## config.mk

```make
export PLATFORM = asap7
export DESIGN_NAME = alu_sub_arbiter_64
export DESIGN_NICKNAME = d
export VERILOG_FILES = /design/src/rtl/y86_alu_pkg.sv /design/src/rtl/alu_subtractor_64.sv /design/src/rtl/alu_sub_arbiter_64.sv
export SDC_FILE = /design/constraint.sdc
export NUM_CORES = 1
export LEC_CHECK = 0
export BUFFER_PORTS_ARGS = -buffer_cell BUFx3_ASAP7_75t_R
export CORE_ASPECT_RATIO = 1.5
export CORE_UTILIZATION = 45
export CORNER = BC
export DETAILED_ROUTE_END_ITERATION = 10
export PLACE_DENSITY_LB_ADDON = 0.1
export SYNTH_ARGS = -nofsm -noshare
export SYNTH_HDL_FRONTEND = slang
export SYNTH_SLANG_ARGS = --single-unit
export TNS_END_PERCENT = 1
```

## constraint.sdc

```tcl
# times in ps, capacitances in fF
create_clock -name clk -period 940 [get_ports clk]
set_clock_uncertainty 20 [all_clocks]
set_input_delay 188 -clock clk [delete_from_list [all_inputs] [get_ports clk]]
set_output_delay 188 -clock clk [all_outputs]
set_load 0.5 [all_outputs]
```

## src/rtl/y86_alu_pkg.sv

```systemverilog
// Shared Y86 ALU definitions: word width, condition-code bundle, result-buffer state.
package y86_alu_pkg;

   localparam int WORD_W = 64;

   typedef struct packed {
      logic zf;
      logic sf;
      logic of;
   } cc_t;

   typedef enum logic [0:0] {
      ST_EMPTY = 1'b0,
      ST_FULL  = 1'b1
   } state_e;

   // Y86 condition codes derived from a subtraction result and its overflow bit.
   function automatic cc_t cc_from_diff(input logic [WORD_W-1:0] diff, input logic ovf);
      cc_t cc;
      cc.zf = (diff == {WORD_W{1'b0}});
      cc.sf = diff[WORD_W-1];
      cc.of = ovf;
      return cc;
   endfunction

endpackage

```

## src/rtl/alu_subtractor_64.sv

```systemverilog
// Combinational 64-bit two's-complement subtractor with signed-overflow detect.
module alu_subtractor_64
   import y86_alu_pkg::*;
(
   input  logic [WORD_W-1:0] a,
   input  logic [WORD_W-1:0] b,
   output logic [WORD_W-1:0] difference,
   output logic              overflow
);

   assign difference = a - b;
   // Overflow only when operand signs differ and the result sign departs from a.
   assign overflow   = (a[WORD_W-1] ^ b[WORD_W-1]) & (difference[WORD_W-1] ^ a[WORD_W-1]);

endmodule

```

## src/rtl/alu_sub_arbiter_64.sv

```systemverilog
// Round-robin arbiter sharing one alu_subtractor_64 between two requesters,
// with a single tagged result buffer and per-port valid/ready handshakes.
module alu_sub_arbiter_64
   import y86_alu_pkg::*;
#(
   parameter int WIDTH = WORD_W
)
(
   input  logic             clk,
   input  logic             reset,
   input  logic             req0_valid,
   output logic             req0_ready,
   input  logic [WIDTH-1:0] req0_a,
   input  logic [WIDTH-1:0] req0_b,
   input  logic             req1_valid,
   output logic             req1_ready,
   input  logic [WIDTH-1:0] req1_a,
   input  logic [WIDTH-1:0] req1_b,
   output logic             resp0_valid,
   input  logic             resp0_ready,
   output logic [WIDTH-1:0] resp0_diff,
   output logic             resp0_of,
   output logic             resp0_zf,
   output logic             resp0_sf,
   output logic             resp1_valid,
   input  logic             resp1_ready,
   output logic [WIDTH-1:0] resp1_diff,
   output logic             resp1_of,
   output logic             resp1_zf,
   output logic             resp1_sf,
   output logic             busy
);

   state_e           state_q, state_d;
   logic             tag_q, tag_d;
   logic             last_grant_q, last_grant_d;
   logic [WIDTH-1:0] diff_q, diff_d;
   cc_t              cc_q, cc_d;

   logic             drain_s;
   logic             can_accept_s;
   logic             grant0_s;
   logic             grant1_s;
   logic             accept_s;
   logic [WIDTH-1:0] sub_a_s;
   logic [WIDTH-1:0] sub_b_s;
   logic [WIDTH-1:0] sub_diff_s;
   logic             sub_ovf_s;

   // Grant: a lone requester wins; on a tie the port not granted last wins.
   always_comb begin
      drain_s = 1'b0;
      if (state_q == ST_FULL) begin
         drain_s = tag_q ? resp1_ready : resp0_ready;
      end else begin
         drain_s = 1'b0;
      end
      can_accept_s = ~reset & ((state_q == ST_EMPTY) | drain_s);
      grant0_s     = can_accept_s & req0_valid & (~req1_valid |  last_grant_q);
      grant1_s     = can_accept_s & req1_valid & (~req0_valid | ~last_grant_q);
      accept_s     = grant0_s | grant1_s;
      sub_a_s      = grant1_s ? req1_a : req0_a;
      sub_b_s      = grant1_s ? req1_b : req0_b;
   end

   alu_subtractor_64 u_sub (
      .a          (sub_a_s),
      .b          (sub_b_s),
      .difference (sub_diff_s),
      .overflow   (sub_ovf_s)
   );

   // Buffer next state: an accept overwrites even while draining, so no bubble.
   always_comb begin
      state_d      = state_q;
      tag_d        = tag_q;
      last_grant_d = last_grant_q;
      diff_d       = diff_q;
      cc_d         = cc_q;
      if (accept_s) begin
         state_d      = ST_FULL;
         tag_d        = grant1_s;
         last_grant_d = grant1_s;
         diff_d       = sub_diff_s;
         cc_d         = cc_from_diff(sub_diff_s, sub_ovf_s);
      end else if (drain_s) begin
         state_d      = ST_EMPTY;
      end else begin
         state_d      = state_q;
      end
   end

   // State, buffer and round-robin pointer registers.
   always_ff @(posedge clk) begin
      if (reset) begin
         state_q      <= ST_EMPTY;
         tag_q        <= 1'b0;
         last_grant_q <= 1'b1;
         diff_q       <= {WIDTH{1'b0}};
         cc_q         <= '{zf: 1'b0, sf: 1'b0, of: 1'b0};
      end else begin
         state_q      <= state_d;
         tag_q        <= tag_d;
         last_grant_q <= last_grant_d;
         diff_q       <= diff_d;
         cc_q         <= cc_d;
      end
   end

   assign req0_ready  = grant0_s;
   assign req1_ready  = grant1_s;
   assign busy        = (state_q == ST_FULL);
   assign resp0_valid = (state_q == ST_FULL) & ~tag_q;
   assign resp1_valid = (state_q == ST_FULL) &  tag_q;
   assign resp0_diff  = diff_q;
   assign resp1_diff  = diff_q;
   assign resp0_zf    = cc_q.zf;
   assign resp1_zf    = cc_q.zf;
   assign resp0_sf    = cc_q.sf;
   assign resp1_sf    = cc_q.sf;
   assign resp0_of    = cc_q.of;
   assign resp1_of    = cc_q.of;

endmodule

```

==> flow_metrics.tcl, run 1 <==
set metrics [dict create \
    clockRootBuffer "BUFx8_ASAP7_75t_R" \
    tritoncts "done" \
    tightestPinTransition_ps 263 \
    p_comb_frac 0.644 \
    synth_area_um2 204 \
    placement_rows 96 \
    syn-instance-count 1906 \
    cts.repair.resized 0 \
    final_instance_count_without_filler_cells 2366 \
    hold_end "resp0_diff[0]$_SDFFE_PP0P_" \
    floorplan.die_area_um2 544 \
    setup_viol_count_final 0 \
    critical_path.endpoint_type "flop" \
    ys_seq_elements 69 \
    powerDensity_mw_per_mm2 3140 \
    utilization 0.527 \
    place_congestion 0.634 \
    grt_max_degree 156 \
    yosys_warnings 1 \
    p_seq_frac 0.178 \
    total_via_count_after_detailed_routing 18500 \
    dominantRegCellSynth "DFFHQNx1_ASAP7_75t_R" \
    total_leakage_power_uw 0.165 \
    worstSetupPathType "primary input to flop" \
    syn_area_per_cell_um2 0.107 \
    wl_per_cell_um 2.65 \
    postCtsSetupRepairBufs 0 \
    worst_hold_path_type "flop to flop" \
    drt_pre_antenna_iters 4 \
    timing.hold.worst.start "resp0_diff[0]$_SDFFE_PP0P_" \
    internal_power_uw 469 \
    vdd_ir_drop_max_mv 1.05 \
    regToRegSetupSlack_ps 347 \
    core_area_um2 449 \
    net-switching-power_uw 274 \
    timing.rr.end "resp0_zf$_SDFFE_PP0P_" \
    die_height_um 28.1 \
    mappedNetlistNets 2169 \
    unrepaired_setup_endpoints_after_global_routing "no" \
    swShare 0.369 \
    cts.clk_slew.worst_paths_ps 12 \
    max_cap_violations 0 \
    first_global_vias 16900 \
    cts_hold_buf 0 \
    detail_route.wirelength_um 6270 \
    worst-path-max-fanout 68 \
    ys_top_cells_by_area "XNOR2x2_ASAP7_75t_R (10%), DFFHQNx1_ASAP7_75t_R (9.9%), AO21x1_ASAP7_75t_R (7.6%), NAND2x1_ASAP7_75t_R (6.5%), OA211x2_ASAP7_75t_R (5.6%)" \
    synth.top_cell.area_share 0.101 \
    setup_total_negative_slack_ps 0 \
    achievable-frequency_mhz 1320 \
    min_period_ps 756 \
    synth_async_sr_flop_share 0 \
    drv_slew 0 \
    synth-seq-area-share 0.0987 \
    cp.required_ps 952 \
    area_growth_pct 16.1 \
    chipWidth_um 19.4 \
    launching_element_type_of_the_critical_path "primary input" \
    remaining_drc_errors 0 \
    run_status "finished, final reports clean" \
    highest_count_cells_in_the_layout_ignoring_fill_and_taps "BUFx3_ASAP7_75t_R (408), INVx1_ASAP7_75t_R (222), AO21x1_ASAP7_75t_R (178)" \
    min_period_over_period 0.804 \
    timing_hold_violations_final 0 \
    r2r_start "tag_q$_SDFFE_PP0P_" \
    grt-ovfl-total 0 \
    ctsLongestPathBuffers 2 \
    detailedRoute.firstIterationViolations 524 \
    max-slew-margin-rel 0.180 \
    post-route-worst-setup-slack_ps 184 \
    dp_hpwl_um 5270 \
    detail_route.vias_per_cell 7.83 \
    netlist-cell-type-count 45 \
    io_pins 401 \
    grt_first_pass_wirelength_um 9130 \
    port-buffer-count 400 \
    floorplan.initialDensity 0.454 \
    grtUsageTotal 0.133 \
    reg2reg_depth 19 \
    yosysTopAreaCell "XNOR2x2_ASAP7_75t_R" \
    power.share.clock 0.178 \
    insertion_delay_ps 42 \
    layout_commonest_cell "BUFx3_ASAP7_75t_R" \
    clkSinkCount 69 \
    cp_data_arrival_time_ps 768 \
    route.antenna.remaining_nets 0 \
    dp_slack_ps 154 \
    numPlacedInstances 2350 \
    cts_made_buffers 9 \
    n_antenna_cell 0 \
    min_delay_path_depth 1 \
    fin_nets 2433 \
    cts.htree.levels 3 \
    fin_total_pwr_uw 743 \
    layout-drive-gt1-share 0.490 \
]
[synthesized netlist by cell type (all sizes together) (26+ instances only)]
master	count
OA211	98
INV	224
NAND2	153
OR3	60
AO21	178
AND3	73
OAI21	26
AOI21	44
OR4	31
XOR2	61
AND4	78
DFFHQN	69
MAJ	49
AND2	114
AO22	66
BUF	157
XNOR2	128
OR2	91
NOR2	34
OA21	67
[power groups by stage]
stage	logic, uW	clock network, uW	registers (uW)
finish	479	132	133
floorplan	362	0	135
global route	495	136	133
CTS	476	133	133
global placement	473	0	136
detailed placement	475	0	136
[layout make-up]
type                            instances  area [um2]
Multi-Input combinational cell       1456         162
Inverter                              224        9.84
Timing Repair Buffer                  410        36.2
Sequential cell                        69        20.1
Fill cell                            2682         213
Tap cell                              192        5.60
Clock buffer                           15        3.11
[stage by stage]
step	hold WS (ps)	cell area, um2
floorplan	18.9	204
global placement	20.3	233
detailed placement	20.7	233
CTS	21.0	236
global route	22.1	237
finish	20.9	237
[worst max-delay path: stages]
cell                 delay [ps]
BUFx3_ASAP7_75t_R            17
INVx3_ASAP7_75t_R            23
OA211x2_ASAP7_75t_R          63
NAND2x2_ASAP7_75t_R          31
INVx2_ASAP7_75t_R            10
BUFx3_ASAP7_75t_R            42
OA21x2_ASAP7_75t_R           37
FAx1_ASAP7_75t_R             28
AND3x1_ASAP7_75t_R           24
AND3x1_ASAP7_75t_R           18
OR4x1_ASAP7_75t_R            20
AO21x1_ASAP7_75t_R           21
AO221x1_ASAP7_75t_R          27
AO21x1_ASAP7_75t_R           21
XNOR2x2_ASAP7_75t_R          24
AND5x1_ASAP7_75t_R           26
AND5x1_ASAP7_75t_R           31
AND5x1_ASAP7_75t_R           29
AND5x1_ASAP7_75t_R           30
AO33x2_ASAP7_75t_R           22
[state kept, by name, indices dropped and copies added (netlist names)]
name and count:
resp0_zf 1, tag_q 1, busy 1, last_grant_q 1, resp0_of 1, resp0_diff 64
[kinds of logic after synthesis]
| family | synth area share |
|---|---|
| buf+inv | 0.107 |
| compound gates | 0.321 |
| xor+xnor | 0.149 |
| simple gates | 0.292 |
| flops | 0.0987 |
| fa+ha+maj | 0.0326 |
[routing by layer]
metal / GRT usage / up-vias / share of wire / wire (um)
M1: - / 7158 / - / -
M2: 0.281 / 10000 / 0.35 / 2190
M3: 0.286 / 1158 / 0.50 / 3150
M4: 0.0390 / 192 / 0.11 / 665
M5: 0.0383 / 0 / 0.041 / 259
M6: 0 / 0 / 0 / 0
M7: 0 / - / 0 / 0
[worst max path at each step]
stage | startpoint | depth (start not counted) | endpoint
after detailed placement | reset | 20 | resp0_zf$_SDFFE_PP0P_
after CTS | reset | 20 | resp0_zf$_SDFFE_PP0P_
after global routing | reset | 20 | resp0_zf$_SDFFE_PP0P_
final | reset | 20 | resp0_zf$_SDFFE_PP0P_
after floorplan | reset | 23 | resp0_zf$_SDFFE_PP0P_
after global placement | reset | 20 | resp0_zf$_SDFFE_PP0P_
Note: power is estimated with default switching activity, not from simulation.
==> inputs of run 2 (changes only) <==
==> constraint.sdc (replaced) <==
# times in ps, capacitances in fF
create_clock -name clk -period 675 [get_ports clk]
set_clock_uncertainty 20 [all_clocks]
set_input_delay 135 -clock clk [delete_from_list [all_inputs] [get_ports clk]]
set_output_delay 135 -clock clk [all_outputs]
set_load 0.5 [all_outputs]
==> run 2 against run 1 <==
- wire length down 1.6%
- global-route usage shrank 0.078 points
- combinational power increased by 40%
- sequential share of layout area barely moved
- clock power up 30%
- final cell count grew 0.17%
- die area did not move
- flip-flop and latch count is the same
- critical path depth down 4
- hold slack about the same
- cell area grew 0.26%
- non-clock buffer count is 3 higher
==> flow_metrics.tcl, run 2 (synthesis results as in run 1) <==
set metrics [dict create \
    min_delay_path_depth 1 \
    postCtsSetupRepairBufs 0 \
    max_cap_violations 0 \
    layout.filler_cells 2639 \
    min_period_ps 617 \
    route.antenna.remaining_nets 0 \
    place_congestion 0.627 \
    area_growth_pct 16.5 \
    total_via_count_after_detailed_routing 18200 \
    min_period_over_period 0.915 \
    unrepaired_setup_endpoints_after_global_routing "no" \
    layout-drive-gt1-share 0.491 \
    grt_first_pass_wirelength_um 9070 \
    fin_nets 2436 \
    vdd_ir_drop_max_mv 1.53 \
    ctsLongestPathBuffers 2 \
    tightestPinTransition_ps 308 \
    dpl-instance-area_um2 234 \
    tritoncts "done" \
    wirelength_m2_um 2150 \
    finalHoldWorstSlack_ps 20.9 \
    dp_hpwl_um 5250 \
    port-buffer-count 400 \
    design_area_um2 237 \
    setup_total_negative_slack_ps 0 \
    cp_data_arrival_time_ps 630 \
    n_antenna_cell 0 \
    p_comb_frac 0.653 \
    detailedRoute.firstIterationViolations 442 \
    numPlacedInstances 2352 \
    worstSetupPathType "primary input to flop" \
    cts.htree.levels 3 \
    total_leakage_power_uw 0.166 \
    io_pins 401 \
    m4_wirelength_um 646 \
    timing.rr.end "resp0_zf$_SDFFE_PP0P_" \
    internal_power_uw 638 \
    die_height_um 28.1 \
    max-slew-margin-rel 0.0390 \
    power.share.clock 0.168 \
    worst_hold_path_type "flop to flop" \
    highest_count_cells_in_the_layout_ignoring_fill_and_taps "BUFx3_ASAP7_75t_R (404), INVx1_ASAP7_75t_R (222), AO21x1_ASAP7_75t_R (178)" \
    layout_commonest_cell "BUFx3_ASAP7_75t_R" \
    grtUsageTotal 0.133 \
    net-switching-power_uw 387 \
    detail_route.vias_per_cell 7.70 \
    critical_path.endpoint_type "flop" \
    max_stage_delay_ps 64 \
    clockRootBuffer "BUFx8_ASAP7_75t_R" \
    swShare 0.378 \
    regToRegSetupSlack_ps 109 \
    largest_register_ffs 64 \
    hold_end "resp0_diff[0]$_SDFFE_PP0P_" \
    drv_slew 0 \
    powerDensity_mw_per_mm2 4320 \
    grt_max_degree 147 \
    p_seq_frac 0.180 \
    multiInputGateArea_um2 162 \
    area.sequential_um2 20.1 \
    grt-ovfl-total 0 \
    run_status "finished, final reports clean" \
    floorplan.die_area_um2 544 \
    core_area_um2 449 \
    crit_top_cell "OA21x2_ASAP7_75t_R" \
    fin_total_pwr_uw 1030 \
    worst-path-max-fanout 82 \
    cp_cell_sequence "BUFx3 -> AND2x2 -> AO211x2 -> BUFx6f -> BUFx16f -> OA211x2 -> AO21x1 -> OR4x1 -> OA211x2 -> OA21x2 -> OA21x2 -> OA21x2 -> XNOR2x2 -> AND4x1 -> AND4x1 -> AO33x2" \
    launching_element_type_of_the_critical_path "primary input" \
    cp.required_ps 688 \
    first_global_vias 16900 \
    cp_slowest_cell "OA211x2_ASAP7_75t_R" \
    final_instance_count_without_filler_cells 2370 \
    placement_rows 96 \
    cts.clk_slew.worst_paths_ps 13 \
    insertion_delay_ps 42 \
    chipWidth_um 19.4 \
    wl_per_cell_um 2.60 \
    timing_hold_violations_final 0 \
    clkSinkCount 69 \
    floorplan.initialDensity 0.454 \
    setup_viol_count_final 0 \
    cts.repair.resized 0 \
    dr_wl_m3_um 3120 \
    reg2reg_depth 15 \
    drt_pre_antenna_iters 4 \
    remaining_drc_errors 0 \
    timing.hold.worst.start "resp0_diff[0]$_SDFFE_PP0P_" \
    cts_made_buffers 9 \
    r2r_start "tag_q$_SDFFE_PP0P_" \
    achievable-frequency_mhz 1620 \
    cts_hold_buf 0 \
    detail_route.wirelength_um 6170 \
]
==> run 2: changes by cell type in the layout (fill, tap and decap cells not counted), sizes merged <==
cell and delta:
INV +3, BUF +1
==> run 2: layer usage <==
metal / vias to the layer above / GRT usage / part of all wire
M5: 2 / 0.0368 / 0.041
M1: 7164 / - / -
M3: 1120 / 0.287 / 0.51
M6: 0 / 0 / 0
M4: 196 / 0.0362 / 0.10
M2: 9761 / 0.281 / 0.35
M7: - / 0 / 0
==> run 2: how the worst max path moves through the flow <==
| stage | from | to | slack (ps) | depth (start not counted) |
|---|---|---|---|---|
| CTS | reset | resp0_zf$_SDFFE_PP0P_ | 113 | 21 |
| global route | resp0_ready | resp0_zf$_SDFFE_PP0P_ | 63 | 16 |
| floorplan | resp0_ready | resp0_zf$_SDFFE_PP0P_ | 4 | 23 |
| global placement | resp0_ready | resp0_zf$_SDFFE_PP0P_ | 68 | 15 |
| detailed placement | reset | resp0_zf$_SDFFE_PP0P_ | 64 | 21 |
| finish | resp0_ready | resp0_zf$_SDFFE_PP0P_ | 58 | 16 |
==> run 2: per-stage QoR <==
step	setup WS, ps	utilization
after floorplan	3.80	-
after global placement	68.3	0.520
after detailed placement	63.8	0.520
after CTS	113	0.527
after global routing	63.1	0.528
final	57.6	0.528
==> run 2: power by group through the flow <==
stage               sequential [uW]  clock (uW)  combinational, uW
global route                    185         179                693
detailed placement              189           0                664
CTS                             184         173                665
global placement                189           0                661
floorplan                       189           0                504
finish                          184         172                670
==> run 2: cell type report <==
cell class,instances,area share
tap,192,0.0236
clock inverter,3,0.00104
clock buffer,13,0.0111
multi-input combinational,1456,0.682
inverter,224,0.0415
sequential,69,0.0848
timing repair buffer,413,0.156
==> run 2: worst max-delay path, delay by kind of cell <==
kind | cells | cell delay [ps]
compound gates | 8 | 212
xor+xnor | 1 | 23
buf+inv | 3 | 72
simple gates | 4 | 94
